--- src/rtl/cache_arb_pkg.sv ---
// Shared types and sizes for the cache line arbiter: FSM states, owner
// encoding, line/beat geometry and the line-alignment helper.
package cache_arb_pkg;

  localparam int LINE_W     = 256;
  localparam int BEAT_W     = 64;
  localparam int BEATS      = LINE_W / BEAT_W;
  localparam int BEAT_IDX_W = 2;
  localparam int ADDR_W     = 32;
  localparam int OFFSET_W   = 5;

  typedef enum logic [1:0] {
    IDLE  = 2'd0,
    BURST = 2'd1,
    DONE  = 2'd2
  } arb_state_t;

  typedef enum logic {
    ICACHE = 1'b0,
    DCACHE = 1'b1
  } owner_t;

  // Clear the byte offset within a 32-byte line.
  function automatic logic [ADDR_W-1:0] line_align(input logic [ADDR_W-1:0] addr);
    return {addr[ADDR_W-1:OFFSET_W], {OFFSET_W{1'b0}}};
  endfunction

endpackage

--- src/rtl/arb_line_buffer.sv ---
// One cache line of storage. A full-line load captures a writeback line at
// grant; the beat write port fills the line one memory beat at a time on
// reads; the beat read mux feeds the outgoing write beat.
module arb_line_buffer
  import cache_arb_pkg::*;
(
  input  logic                  clk,
  input  logic                  rst,
  input  logic                  load_en,
  input  logic [LINE_W-1:0]     load_data,
  input  logic                  wr_en,
  input  logic [BEAT_IDX_W-1:0] wr_idx,
  input  logic [BEAT_W-1:0]     wr_data,
  input  logic [BEAT_IDX_W-1:0] rd_idx,
  output logic [BEAT_W-1:0]     rd_data,
  output logic [LINE_W-1:0]     line
);

  logic [LINE_W-1:0] line_q;

  // Line storage: full load takes priority over a beat write.
  always_ff @(posedge clk or negedge rst) begin
    if (!rst) begin
      line_q <= '0;
    end else if (load_en) begin
      line_q <= load_data;
    end else if (wr_en) begin
      line_q[wr_idx*BEAT_W +: BEAT_W] <= wr_data;
    end
  end

  assign rd_data = line_q[rd_idx*BEAT_W +: BEAT_W];
  assign line    = line_q;

endmodule

--- src/rtl/cache_line_arbiter.sv ---
// Arbitrates icache and dcache line requests onto one physical-memory port,
// turning each 256-bit line transfer into a 4-beat 64-bit burst.
//
// Handshake: a cache holds *_pmem_read / d_pmem_write high until it sees a
// one-cycle *_pmem_resp, then drops the request the following cycle. On the
// memory side mem_read/mem_write stay high for the whole burst and each
// mem_resp pulse completes exactly one beat.
module cache_line_arbiter
  import cache_arb_pkg::*;
(
  input  logic              clk,
  input  logic              rst,
  input  logic              i_pmem_read,
  input  logic [ADDR_W-1:0] i_pmem_address,
  output logic [LINE_W-1:0] i_pmem_rdata,
  output logic              i_pmem_resp,
  input  logic              d_pmem_read,
  input  logic              d_pmem_write,
  input  logic [ADDR_W-1:0] d_pmem_address,
  input  logic [LINE_W-1:0] d_pmem_wdata,
  output logic [LINE_W-1:0] d_pmem_rdata,
  output logic              d_pmem_resp,
  output logic              mem_read,
  output logic              mem_write,
  output logic [ADDR_W-1:0] mem_address,
  output logic [BEAT_W-1:0] mem_wdata,
  input  logic [BEAT_W-1:0] mem_rdata,
  input  logic              mem_resp,
  output arb_state_t        dbg_state
);

  arb_state_t            state_q, state_d;
  logic [BEAT_IDX_W-1:0] cnt_q;
  owner_t                owner_q, last_grant_q, grant_owner;
  logic                  write_q;
  logic [ADDR_W-1:0]     addr_q;
  logic                  grant;
  logic                  d_req;
  logic                  last_beat;
  logic                  buf_load;
  logic                  buf_wr;
  logic [BEAT_W-1:0]     buf_beat;
  logic [LINE_W-1:0]     buf_line;

  assign d_req     = d_pmem_read | d_pmem_write;
  assign last_beat = mem_resp && (cnt_q == BEAT_IDX_W'(BEATS - 1));

  // Next state and round-robin arbitration; only IDLE can grant.
  always_comb begin
    state_d     = state_q;
    grant       = 1'b0;
    grant_owner = ICACHE;
    case (state_q)
      IDLE: begin
        if (d_req && (!i_pmem_read || last_grant_q == ICACHE)) begin
          grant       = 1'b1;
          grant_owner = DCACHE;
          state_d     = BURST;
        end else if (i_pmem_read) begin
          grant       = 1'b1;
          grant_owner = ICACHE;
          state_d     = BURST;
        end
      end
      BURST:   if (last_beat) state_d = DONE;
      DONE:    state_d = IDLE;
      default: state_d = IDLE;
    endcase
  end

  // State, beat counter and the transaction latched at grant.
  always_ff @(posedge clk or negedge rst) begin
    if (!rst) begin
      state_q      <= IDLE;
      cnt_q        <= '0;
      owner_q      <= ICACHE;
      last_grant_q <= ICACHE;
      write_q      <= 1'b0;
      addr_q       <= '0;
    end else begin
      state_q <= state_d;
      if (grant) begin
        owner_q <= grant_owner;
        write_q <= (grant_owner == DCACHE) && d_pmem_write;
        addr_q  <= line_align((grant_owner == DCACHE) ? d_pmem_address : i_pmem_address);
      end
      // Counter wraps back to 0 on the fourth beat, ready for the next burst.
      if (state_q == BURST && mem_resp) cnt_q <= cnt_q + BEAT_IDX_W'(1);
      if (state_q == BURST && last_beat) last_grant_q <= owner_q;
    end
  end

  assign buf_load = grant && (grant_owner == DCACHE) && d_pmem_write;
  assign buf_wr   = (state_q == BURST) && mem_resp && !write_q;

  arb_line_buffer u_line_buffer (
    .clk       (clk),
    .rst       (rst),
    .load_en   (buf_load),
    .load_data (d_pmem_wdata),
    .wr_en     (buf_wr),
    .wr_idx    (cnt_q),
    .wr_data   (mem_rdata),
    .rd_idx    (cnt_q),
    .rd_data   (buf_beat),
    .line      (buf_line)
  );

  // Memory strobes during BURST, completion pulse to the owner in DONE.
  always_comb begin
    mem_read    = (state_q == BURST) && !write_q;
    mem_write   = (state_q == BURST) && write_q;
    mem_address = (state_q == BURST) ? addr_q : '0;
    i_pmem_resp = (state_q == DONE) && (owner_q == ICACHE);
    d_pmem_resp = (state_q == DONE) && (owner_q == DCACHE);
  end

  assign mem_wdata    = buf_beat;
  assign i_pmem_rdata = buf_line;
  assign d_pmem_rdata = buf_line;
  assign dbg_state    = state_q;

endmodule

--- config.mk ---
export PLATFORM = ihp-sg13g2
export DESIGN_NAME = cache_line_arbiter
export DESIGN_NICKNAME = d
export VERILOG_FILES = /design/src/rtl/cache_arb_pkg.sv /design/src/rtl/arb_line_buffer.sv /design/src/rtl/cache_line_arbiter.sv
export SDC_FILE = /design/constraint.sdc
export NUM_CORES = 1
export LEC_CHECK = 0
export ABC_CLOCK_PERIOD_IN_PS = 1150
export BUFFER_PORTS_ARGS = -buffer_cell sg13g2_buf_4
export CORE_AREA = 22 22 318 321
export DETAILED_ROUTE_END_ITERATION = 10
export DIE_AREA = 0 0 340 343
export GPL_ROUTABILITY_DRIVEN = 0
export PLACE_DENSITY_LB_ADDON = 0.1
export REMOVE_ABC_BUFFERS = 1
export SETUP_SLACK_MARGIN = 0.5
export SLEW_MARGIN = 0
export SYNTH_ARGS = -nofsm -noshare
export SYNTH_HDL_FRONTEND = slang
export SYNTH_SLANG_ARGS = --single-unit
--- constraint.sdc ---
create_clock -name clk -period 1.15 [get_ports clk]
set_clock_uncertainty 0.05 [all_clocks]
set_input_delay 0.115 -clock clk [delete_from_list [all_inputs] [get_ports clk]]
set_output_delay 0.115 -clock clk [all_outputs]
set_load 0.02 [all_outputs]
After elaboration in Yosys (flattened, before gate mapping)
Cells that the tools add are included.
{"block": "totals", "regBits": 290, "input_bits": 390, "output_inout_bits": 614, "elab_cells": 52}
{"block": "op_classes", "n_addsub": 2, "eq_ne": 5, "shifts": 3, "muxes": 14, "bitwise": 3, "reduce_logical": 18}
{"cell": "two-way mux 256 bit", "count": 2}
{"cell": "bitwise mux 256 bit", "count": 1}
{"cell": "variable shift 64 x 34 -> 256 bit, first input constant", "count": 1}
{"cell": "indexed part select 256 x 9 -> 64 bit", "count": 1}
{"cell": "indexed part select 64 x 34 -> 256 bit", "count": 1}
{"cell": "two-way mux 32 bit", "count": 2}
{"cell": "negator 8 -> 34 bit", "count": 1}
{"cell": "logical AND 1 bit", "count": 12}
{"cell": "two-way mux 2 bit", "count": 3}
{"cell": "two-way mux 1 bit", "count": 5}
{"cell": "== test 2 bit, second input constant", "count": 2}
{"cell": "one-hot mux 2 bit (2 select lines)", "count": 1}
{"cell": "inequality test 3 bit, second input constant", "count": 1}
{"cell": "adder 2 x 1 -> 2 bit, second input constant", "count": 1}
{"cell": "== test 2 x 1 -> 1 bit, second input constant", "count": 1}
{"cell": "logical NOT 1 bit", "count": 2}
{"cell": "logical NOT 2 bit", "count": 1}
{"cell": "inequality test 2 bit, second input constant", "count": 1}
{"cell": "inverter 1 bit", "count": 2}
{"cell": "AND reduction 2 bit", "count": 1}
{"cell": "nonzero test 2 bit", "count": 1}
{"cell": "logical OR 1 bit", "count": 1}
{"cell": "OR 1 bit", "count": 1}

Depth between registers and ports, before layout
Gate-level depths: netlist of run 1.
{"block": "depth", "word_depth": 8, "mapped_depth": 7, "depth_no_buf": 4}

By module
Synthesis of run 1 repeated with hierarchy kept, for this count alone.
{"block": "hier_totals", "cells_unflattened": 1767, "hier_area_um2": 30827.2}
{"mod": "arb_line_buffer", "instances": 1, "cells_each": 1353, "area_each_um2": 25572.8, "seq_area_each_um2": 12541.1}
{"mod": "cache_line_arbiter", "instances": 1, "cells_each": 414, "area_each_um2": 5254.5, "seq_area_each_um2": 1665.6}

Worst setup path before layout of run 1
No wires, ideal clock.
{"block": "synth_timing", "path_kind": "reg-to-reg", "from": "register state_q[0] (netlist: dbg_state[0])", "to": "register u_line_buffer.line_q[0] (netlist: u_line_buffer.line[0])", "setup_time_ns": 0.122, "arrival_ns": 1.089, "t_required_ns": 0.978, "path_slack_ns": -0.111, "stages_incl_launch_ff": 8, "n_path_buf": 3, "period_less_slack_ns": 1.261, "path_cell_list": "dfrbpq_1 > nor2b_2 > buf_8 > nand4_1 > buf_8 > buf_16 > mux2_1 > mux2_1"}
{"block": "synth_via", "elab_chain_cells": 5, "word_cells_on_any_way": 10, "cone_classes": "eq/ne (1); mux (3); reduce/logical (6)"}
{"element": "start: declaration", "line": "cache_line_arbiter.sv:32", "text": "arb_state_t state_q, state_d;"}
{"element": "start signal: assignment", "line": "cache_line_arbiter.sv:81", "text": "state_q <= state_d;"}
{"element": "logical NOT 2 bit", "line": "cache_line_arbiter.sv:53", "text": "case (state_q)"}
{"element": "two-way mux 1 bit", "line": "cache_line_arbiter.sv:53"}
{"element": "logical AND 1 bit (2 in a row)", "line": "cache_line_arbiter.sv:93", "text": "assign buf_load = grant && (grant_owner == DCACHE) && d_pmem_write;"}
{"element": "two-way mux 256 bit or nonzero test 2 bit (tied branches)"}
{"element": "end signal: assignment", "line": "arb_line_buffer.sv:26", "text": "line_q <= load_data;"}
{"element": "end signal: indexed assignment", "line": "arb_line_buffer.sv:28", "text": "line_q[wr_idx*BEAT_W +: BEAT_W] <= wr_data;"}
{"element": "end: declaration", "line": "arb_line_buffer.sv:19", "text": "logic [LINE_W-1:0] line_q;"}
Parallel ways exist; a longest one is shown, timed or not.
A chain may end at the register's enable or synchronous reset.

Worst setup path after layout of run 1
{"block": "layout_timing", "from": "register state_q[0] (netlist: dbg_state[0])", "to": "register u_line_buffer.line_q[240] (netlist: u_line_buffer.line[240])"}
Same word-level chain as after synthesis.

==> impl_results.md, run 1 <==
* Status: finished with violations
* Failing checks: setup timing
* Endpoints failing hold at 0
* Max-fanout violation count at 0
* Yosys cell types at 21
* RSZ-0062 raised after global routing: yes
* Clock power frac at 0.118
* CP max FO at 8
* Initial antenna violation count at 0
* DIE HEIGHT at ~340 um
* Switching Fraction at 0.320
* Boundary pin count at 1004
* Tmin final at about 1.3 ns
* Fin nets at 2969
* Placed Instances at 2195
* Post-route setup slack at -0.136 ns
* Syn_area_per_cell at ~24 um^2
* Initial drt markers at 718
* Deepest clock path buffer count at 3
* Placement Setup Slack at -0.280 ns
* Mux cell area share after synthesis at 0.408
* Measured slew at the worst slew-check pin at 0.263 ns
* Pin count of the biggest net entering global routing at 9
* Root buffer cell: buf_16
* Comb power frac at 0.564
* Arr. time, crit path at 1.39 ns
* Final setup violation count at 378
* Global-route usage over all layers at 0.132
* Setup CP Type: reg -> reg
* Latest clock arrival within the worst-skew pair at 0.28 ns
* Internal Power at 55.1 mW
* Rel. slew slack at 0.895
* Post-route ant nets at 0
* Worst-path clk slew at 0.03 ns
* Reg-to-Reg Start: dbg_state[0]
* Post-Synthesis Cells at approximately 1300
* Metal4 wire length at roughly 2300 um
* Dpl hpwl at 101000 um
* Post-route clock period utilization at 1.12
* # rows at between 70 and 80
* Flop2flop setup slack at -0.14 ns
* Crit-path cells: nor2b_2 -> buf_2 -> nand4_1 -> buf_4 -> buf_16 -> buf_16 -> mux2_1 -> mux2_1
* DR DRC count at 0
* Post-Route Setup TNS at -33.57 ns
* Critical path's top delay family: buffers and inverters
* Compound-Gate Fraction of Synth Area at 0.000291
* Worst Setup End Kind: flop
* Largest family of logic cells by synthesized area: multiplexers
* Worst Setup SP: dbg_state[0]
* Startpoint Class: flop
* Static Leak at 2710 nW
* Total number of vias at 14800
* Reg power frac at 0.318
* Crit path capture: u_line_buffer.line[240]
* Number of max-cap violations at 0
* Initial core utilization at 0.358
* VDD IR-drop max at 0.0476 V
* Core Area at about 87000 um^2
* Vias/cell at about 5.8
* CP max stage delay at 0.18 ns
* Number of cells on the critical path at 8
* Vias in the first global route at 16600
* Die outline area at 117000 um^2
* YS warnings at 1
* Critical Path RT at roughly 1.3 ns
* P_sw at 25.9 mW
* P per Cell Area at 1450 nW/um^2
* Remaining Overflow, GRT at 0
* Share of layout cells above drive strength 1 at 0.517
* Num CTS Buffers at 46
* Clock sink count at 290
* Worst hold path type: in -> reg
* Reg2reg end: u_line_buffer.line[240]
* Area Growth Syn to Fin at 79.1%
* Buffers on Ports at 988
* Metal3 wire len at 58700 um
* DR top layer: Metal5
* Cell area after synthesis at 31200 um^2
* CTS tree: built
* Simple-gate share of the synthesized area at 0.0150
* Post-synthesis sequential area ratio at 0.455
* Fin util at 0.641
* Metal2 wire length at ~61000 um
* R2r worst-path depth at 8
* N_diodes at 0
* Well Taps at 0
* CP Buf/Inv Count at 4
* Pins Over Slew Limit at 0
* WL/cell at 47.1 um
* WL final at 122000 um
* Die W at approximately 340 um
* CTS H-tree depth at 3
* Finished Layout Cells at about 2600
* Drt first pass iters at 4
* Fmax at roughly 800 MHz
* First-pass GRT wire length at 166000 um
* XOR/XNOR Fraction of Synth Area at 0.000930
* CP max stage cell: dfrbpq_2
* Synthesized flop and latch total at 290
[layout by cell type, fill, tap and decap left out, types with 5 or more instances in the layout]
cell           instances
buf_8                158
buf_2                 43
buf_4                936
dfrbpq_2              53
buf_1                 74
buf_16               129
dlygate4sd3_1        256
and2_1                27
tielo                  5
mux2_1               566
dfrbpq_1             237
nand2_2                5
mux4_1                64
[synthesized netlist by cell type]
| library cell | instances | area (um^2) |
|---|---|---|
| mux2_1 | 567 | 10300 |
| dfrbpq_1 | 290 | 14200 |
| buf_1 | 270 | 1960 |
| mux4_1 | 64 | 2440 |
| and2_1 | 28 | 254 |
| buf_2 | 25 | 227 |
| buf_16 | 24 | 1090 |
| buf_4 | 17 | 247 |
| buf_8 | 10 | 236 |
| nand2_1 | 8 | 58.1 |
| inv_1 | 4 | 21.8 |
| nand3_1 | 4 | 36.3 |
| nand4_1 | 4 | 43.5 |
| nor2_1 | 2 | 14.5 |
| nor2b_2 | 2 | 25.4 |
| nor3_1 | 2 | 18.1 |
| xnor2_1 | 2 | 29.0 |
| nor2b_1 | 1 | 9.07 |
| o21ai_1 | 1 | 9.07 |
| or2_1 | 1 | 9.07 |
| tielo | 1 | 7.26 |
[worst reg2reg max path, delay by kind of cell (launching register included)]
family                 cells  stage delay (ns)
buffers and inverters      4             0.43
DFF                        1             0.18
muxes                      2             0.25
and+or+nand+nor            2             0.26
[power groups by stage]
stage,Combinational [mW],Sequential (mW),Clock [mW]
floorplan,14.2,28.6,0
global placement,38.5,25.7,0
detailed placement,38.6,25.8,0
CTS,44.3,25.7,9.63
global route,47.7,26.3,10.0
finish,45.7,25.7,9.56
[how the worst min path moves through the flow]
stage / from / endpoint / slack [ns] / cells after the start
CTS: mem_resp / cnt_q[0] / 0.007 / 4
floorplan: rst / addr_q[10] / 0.16 / 0
global route: i_pmem_address[10] / addr_q[10] / 0.03 / 3
detailed placement: addr_q[8] / addr_q[8] / 0.26 / 1
finish: i_pmem_address[22] / addr_q[22] / 0.08 / 3
global placement: addr_q[19] / addr_q[19] / 0.26 / 1
[registers in the layout (all words and copies together) (netlist names)]
signal	count
last_grant_q	1
addr_q	27
u_line_buffer.line	256
owner_q	1
cnt_q	2
write_q	1
dbg_state	2
[per-layer routing]
metal,up-vias,track usage
Metal1,7334,-
Metal2,7323,0.299
Metal3,180,0.230
Metal4,7,0.00446
Metal5,-,0.000175
[stage by stage]
step	cell area (um^2)	power [mW]	hold slack [ns]
CTS	55000	79.6	0.00697
global placement	44800	64.2	0.257
floorplan	27500	42.8	0.162
global route	55900	83.9	0.0322
finish	55900	81.0	0.0825
detailed placement	44800	64.4	0.258
[kinds of logic (layout without fill, tap and decap cells)]
group	count (synthesis)	count (layout)
other cells	1	5
flops	290	290
simple gates	52	52
mux	631	631
compound gates	1	1
xor+xnor	2	2
buf+inv	350	1600
[timing repair]
action	CTS	global route
cloned	0	0
endpoints found under the hold margin	256	0
pin swaps	11	5
gates resized for setup	322	111
hold buffers	256	0
setup endpoints to repair	899	899
setup buffers	50	30
[cell type report]
class	count	area [um^2]
sequential	290	14300
clock buffer	50	2270
fill	3878	31300
timing repair buffer	1546	26000
tie	5	36.3
inverter	4	23.6
multi-input combinational	686	13300
Note: power is estimated with default switching activity, not from simulation.
==> inputs of run 2 (changes only) <==
- GPL_TIMING_DRIVEN: unset -> 0
==> run 2 against run 1 <==
Net effect:
- the flow still finishes with violations (setup timing)
- core utilization increased by 0.84 points
- combinational power increased by 2%
- critical path depth increased by 2
- cell area increased by 1.3%
- non-clock buffer count increased by 6
- die area unchanged
- register-to-register slack got worse by 0.21 ns
- power increased by 1.0%
- hold slack got worse by 0.0021 ns
- first-iteration DRC count decreased by 4.3%
==> impl_results.md, run 2 (synthesized netlist as in run 1, its figures left out) <==
* Metal3 global-route usage at 0.236 (+0.00640)
* Rel. slew slack at 0.890 (-0.00543)
* R2r worst-path depth at 10 (+2)
* Global-route usage over all layers at 0.137 (+0.00501)
* CP max stage cell: dfrbpq_2
* DIE HEIGHT at 343 um (unchanged)
* Boundary pin count at 1004 (unchanged)
* Setup CP Type: reg -> reg
* Finished Layout Cells at 2587 (+0.23%)
* Worst-path clk slew at 0.03 ns (about the same)
* Root buffer cell: buf_16
* Max FFs per register at 256 (unchanged)
* Placement Setup Slack at -1.43 ns (-1.15 ns)
* Share of layout cells above drive strength 1 at 0.504 (-0.0128)
* Worst Setup End Kind: flop
* Crit-path cells: nor2b_2 -> buf_8 -> buf_16 -> buf_16 -> nand4_1 -> buf_4 -> buf_16 -> buf_16 -> mux2_1 -> mux2_1
* Startpoint Class: flop
* Static Leak at 2690 nW (-1.1%)
* Die W at 340 um (unchanged)
* Initial drt markers at 687 (-4.3%)
* Hold EP: dbg_state[0]
* Min-Delay Startpoint: mem_resp
* Buffers on Ports at 988 (unchanged)
* WL/cell at 49.6 um (+5.3%)
* Deepest clock path buffer count at 3 (unchanged)
* Tmin final at 1.49 ns (+0.207 ns)
* Num CTS Buffers at 46 (unchanged)
* Critical path's top delay family: buffers and inverters
* Flop2flop setup slack at -0.34 ns (-0.21 ns)
* First-pass GRT wire length at 170000 um (+2.7%)
* Final setup violation count at 381 (+0.79%)
* Critical Path RT at 1.25 ns (about the same)
* Initial core utilization at 0.358 (unchanged)
* Arr. time, crit path at 1.60 ns (+0.21 ns)
* Area of the multi-input gates at 13300 um^2 (about the same)
* Fmax at 670 MHz (-14%)
* Remaining Overflow, GRT at 0 (unchanged)
* Pin count of the biggest net entering global routing at 9 (unchanged)
* Number of max-cap violations at 0 (unchanged)
* Measured slew at the worst slew-check pin at 0.277 ns (+0.0136 ns)
* N_diodes at 0 (unchanged)
* Post-route clock period utilization at 1.30 (+0.180)
* CP max stage delay at 0.19 ns (about the same)
* Status: finished with violations
* VDD IR-drop max at 0.0271 V (-43%)
* Hold path depth at 4 (+1)
* Most Crowded Layer GR: Metal2
* Placed Instances at 2145 (-2.3%)
* RSZ-0062 raised after global routing: yes
* Post-route setup slack at -0.343 ns (-0.207 ns)
* Max-fanout violation count at 0 (unchanged)
* Most common cell after layout, fill and taps aside: buf_4
* Seq. cell area at 14300 um^2 (-0.28%)
* # rows at 78 (unchanged)
* Die outline area at 117000 um^2 (unchanged)
* Clock sink count at 290 (unchanged)
* Worst hold path type: in -> reg
* CTS H-tree depth at 3 (unchanged)
* P per Cell Area at 1450 nW/um^2 (-0.26%)
* Fin nets at 2975 (+0.20%)
* Endpoints failing hold at 0 (unchanged)
* Total number of vias at 15000 (+1.0%)
* Vias/cell at 5.80 (+0.81%)
* Most used cell, CP: buf_16
* Metal2 Usage GRT at 0.314 (+0.0145)
* Initial antenna violation count at 1 (+1)
* Reg-to-Reg Start: dbg_state[0]
* DR DRC count at 0 (unchanged)
* Failing checks: setup timing
* Core Area at 87200 um^2 (unchanged)
* Well Taps at 0 (unchanged)
* Post-route ant nets at 0 (unchanged)
* Reg2reg end: u_line_buffer.line[35]
* WL final at 128000 um (+5.5%)
* Drt first pass iters at 4 (unchanged)
* Area Growth Syn to Fin at 81.4%
* Pins Over Slew Limit at 0 (unchanged)
* Hold_ws at 0.0805 ns (-0.00205 ns)
* CP Buf/Inv Count at 6 (+2)
* Latest clock arrival within the worst-skew pair at 0.27 ns (about the same)
* Most frequent cells in the layout: buf_4 (936), mux2_1 (567), dfrbpq_1 (259)
* Fillers at 3839 (-1.0%)
* CTS tree: built
* Metal4 usage at 0.00410 (-0.000366)
* Dpl hpwl at 104000 um (+3.2%)
* CP max FO at 8 (unchanged)
* Vias in the first global route at 16700 (+0.37%)
[run 2: routing by layer]
metal	up-vias	routed length, um
Metal3	209	61500
Metal2	7433	64100
Metal4	10	2690
Metal1	7347	-
Metal5	-	158
[run 2: per-stage QoR]
stage | utilization | setup TNS [ns] | power (mW) | instance area, um^2
detailed placement | 0.494 | -345.24 | 63.4 | 43100
global placement | 0.480 | -3721.42 | 57.9 | 41800
floorplan | - | -2201.77 | 42.8 | 27500
global route | 0.650 | -111.09 | 84.7 | 56600
finish | 0.650 | -82.35 | 81.9 | 56600
CTS | 0.614 | -79.59 | 77.8 | 53500
[run 2: what timing repair did]
| item | 4_1_cts | 5_1_grt |
|---|---|---|
| setup endpoints to repair | 1144 | 1093 |
| resized for setup | 424 | 273 |
| setup buffers | 58 | 77 |
| hold buffers | 257 | 0 |
| pin swaps | 7 | 7 |
| endpoints found under the hold margin | 258 | 0 |
[run 2: worst max-delay path by stage]
stage / startpoint / cells after the start / endpoint
finish: dbg_state[0] / 10 / u_line_buffer.line[35]
global route: dbg_state[0] / 10 / u_line_buffer.line[35]
CTS: dbg_state[0] / 10 / u_line_buffer.line[60]
detailed placement: dbg_state[0] / 10 / u_line_buffer.line[49]
global placement: dbg_state[1] / 3 / u_line_buffer.line[127]
floorplan: dbg_state[0] / 3 / u_line_buffer.line[0]
[run 2: worst register-to-register path, delay by kind of cell (launching register included)]
kind / cells / stage delay, ns
buffers and inverters: 6 / 0.57
flip-flops: 1 / 0.19
multiplexers: 2 / 0.29
AND/OR/NAND/NOR: 2 / 0.28
[run 2: layout make-up]
type	count	area share
clock buffers	50	0.0400
tie cells	5	0.000641
multi-input cells	686	0.234
flip-flops and latches	290	0.252
repair buffers	1552	0.473
inverters	4	0.000384
[run 2: power by group]
part,switching (mW),internal [mW]
Sequential,4.54,20.9
Clock,3.34,6.32
Combinational,18.7,28.0
Total,26.6,55.3
==> inputs of run 3 (changes only) <==
- CELL_PAD_IN_SITES_DETAIL_PLACEMENT: unset -> 1
- CELL_PAD_IN_SITES_GLOBAL_PLACEMENT: unset -> 2
- CORE_AREA: 22 22 318 321 -> unset
- CORE_ASPECT_RATIO: unset -> 1.4
- CORE_MARGIN: unset -> 22
- CORE_UTILIZATION: unset -> 28
- CTS_CLUSTER_DIAMETER: unset -> 30
- DIE_AREA: 0 0 340 343 -> unset
==> run 3 against run 2 <==
Net effect:
- critical path type unchanged
- core utilization is 8.3 points lower
- combinational power is 1% higher
- cell count is 10% higher
- die area is 23% higher
- clock power is 140% higher
- flip-flop and latch count stayed put
- largest cell class unchanged
- first-iteration DRC count is 10% lower
- non-clock buffer count is 109 higher
- largest power group unchanged
- the flow finishes with violations (fanout limit, setup timing)
- wire length is 4.3% higher
- global-route usage is 1.9 points lower
- sequential share of layout area is 2.5 points lower
==> impl_results.md, run 3 (synthesized netlist as in run 1, its figures left out) <==
* Buffers on Ports at 988 (unchanged)
* Max FFs per register at 256 (unchanged)
* Pins Over Slew Limit at 0 (unchanged)
* WL final at 134000 um (+4.3%)
* Worst Setup End Kind: flop
* Global-route usage over all layers at 0.118 (-0.0188)
* P per Cell Area at 1530 nW/um^2 (+5.9%)
* Clock sink count at 290 (unchanged)
* Final setup violation count at 379 (-0.52%)
* Drt first pass iters at 4 (unchanged)
* Fmax at 677 MHz (+1.0%)
* Vias in the first global route at 18000 (+7.7%)
* RSZ-0062 raised after global routing: yes
* Status: finished with violations
* Endpoints failing hold at 0 (unchanged)
* CTS tree: built
* Max-fanout violation count at 1 (+1)
* Post-route clock period utilization at 1.29 (-0.0129)
* Number of max-cap violations at 0 (unchanged)
* Remaining Overflow, GRT at 0 (unchanged)
* Vias/cell at 5.40 (-6.9%)
* Die W at 326 um (-4.0%)
* Failing checks: fanout limit, setup timing
* Worst-path clk slew at 0.02 ns (about the same)
* Rel. slew slack at 0.885 (-0.00446)
* Most common cell after layout, fill and taps aside: buf_4
* Arr. time, crit path at 1.64 ns (+0.04 ns)
* Latest clock arrival within the worst-skew pair at 0.34 ns (+0.07 ns)
* Total number of vias at 15400 (+2.6%)
* Static Leak at 3670 nW (+37%)
* Die outline area at 143000 um^2 (+23%)
* Most frequent cells in the layout: buf_4 (945), mux2_1 (567), dlygate4sd3_1 (357)
* Area Growth Syn to Fin at 101%
* Initial drt markers at 615 (-10%)
* Pin count of the biggest net entering global routing at 17 (+8)
* DIE HEIGHT at 439 um (+28%)
* Total power at 96.1 mW (+17%)
* Dpl hpwl at 105000 um (+0.70%)
* CP max stage delay at 0.19 ns (about the same)
* Root buffer cell: buf_16
* First-pass GRT wire length at 180000 um (+5.7%)
* Crit-path cells: nor2b_2 -> buf_8 -> buf_16 -> buf_16 -> nand4_1 -> buf_8 -> buf_16 -> buf_1 -> mux2_1 -> mux2_1
* Critical Path RT at 1.31 ns (+0.06 ns)
* Num CTS Buffers at 114 (+150%)
* CP max FO at 6 (-2)
* WL/cell at 47.0 um (-5.4%)
* CTS H-tree depth at 4 (+1)
* N_diodes at 0 (unchanged)
* Finished Layout Cells at 2852 (+10%)
* Most used cell, CP: buf_16
* DR DRC count at 0 (unchanged)
* Tmin final at 1.48 ns (-0.0148 ns)
* Measured slew at the worst slew-check pin at 0.288 ns (+0.0112 ns)
* Hold_ws at 0.0567 ns (-0.0237 ns)
* Initial core utilization at 0.282 (-0.0763)
* Core Area at 111000 um^2 (+27%)
* # rows at 104 (+33%)
* Setup CP Type: reg -> reg
* VDD IR-drop max at 0.0280 V (+3.3%)
* Initial antenna violation count at 0 (-1)
* Startpoint Class: flop
* Placement Setup Slack at -1.96 ns (-0.528 ns)
* Boundary pin count at 1004 (unchanged)
* Post-route setup slack at -0.328 ns (+0.0148 ns)
* Post-route ant nets at 0 (unchanged)
* Share of layout cells above drive strength 1 at 0.513 (+0.00891)
* Placed Instances at 2152 (+0.33%)
* CP max stage cell: dfrbpq_2
* Worst hold path type: in -> reg
* Well Taps at 0 (unchanged)
* Fin nets at 3152 (+5.9%)
* Deepest clock path buffer count at 3 (unchanged)
-- run 3: cell count changes in the layout (fill, tap and decap cells not counted), sizes merged --
cell / previous run / this run
inv: 4 / 60
dlygate4sd3: 257 / 357
buf: 1345 / 1454
-- run 3: worst max-delay path: cells and delay by family (launching register included) --
| kind | cells | cell delay (ns) |
|---|---|---|
| buf+inv | 6 | 0.56 |
| simple gates | 2 | 0.28 |
| mux | 2 | 0.28 |
| flops | 1 | 0.19 |
-- run 3: metrics by stage --
step	utilization	setup TNS, ns	area, um^2
after CTS	0.547	-88.24	60600
after floorplan	-	-2201.77	27500
after detailed placement	0.389	-552.54	43100
after global routing	0.567	-118.12	62800
final	0.567	-90.37	62800
after global placement	0.378	-3908.07	41800
-- run 3: path summary, 6_finish.rpt --
kind / to / slack [ns] / depth (start not counted) / startpoint
max in group asynchronous: u_line_buffer.line[208] / 0.34 / 5 / rst
max: u_line_buffer.line[64] / -0.33 / 10 / dbg_state[0]
min reg2reg: addr_q[17] / 0.27 / 1 / addr_q[17]
max reg2reg: u_line_buffer.line[64] / -0.33 / 10 / dbg_state[0]
min in group asynchronous: u_line_buffer.line[58] / 0.10 / 3 / rst
min: addr_q[6] / 0.06 / 3 / i_pmem_address[6]
-- run 3: layout make-up --
class	count	area [um^2]
clock buffer	150	6350
tie	5	36.3
multi-input combinational	686	13300
clock inverter	56	386
sequential	290	14300
timing repair buffer	1661	28500
fill	6163	47900
inverter	4	49.0
-- run 3: metal layers --
| layer | track usage | up-vias | wire length (um) |
|---|---|---|---|
| Metal1 | - | 7823 | - |
| Metal2 | 0.262 | 7466 | 66800 |
| Metal3 | 0.213 | 101 | 66300 |
| Metal4 | 0.00114 | 0 | 941 |
| Metal5 | 0 | - | 0 |
-- run 3: timing repair --
item	CTS	global route
endpoints found under the hold margin	279	1
setup buffers	82	55
setup endpoints to repair	1182	1011
hold buffers	356	1
gates resized for setup	499	195
cloned	0	0
pin swaps	11	11
-- run 3: report_power, final --
| part | switching [mW] | total, mW | internal (mW) |
|---|---|---|---|
| registers | 4.50 | 25.4 | 20.9 |
| logic | 18.8 | 47.2 | 28.4 |
| clock network | 5.80 | 23.5 | 17.7 |
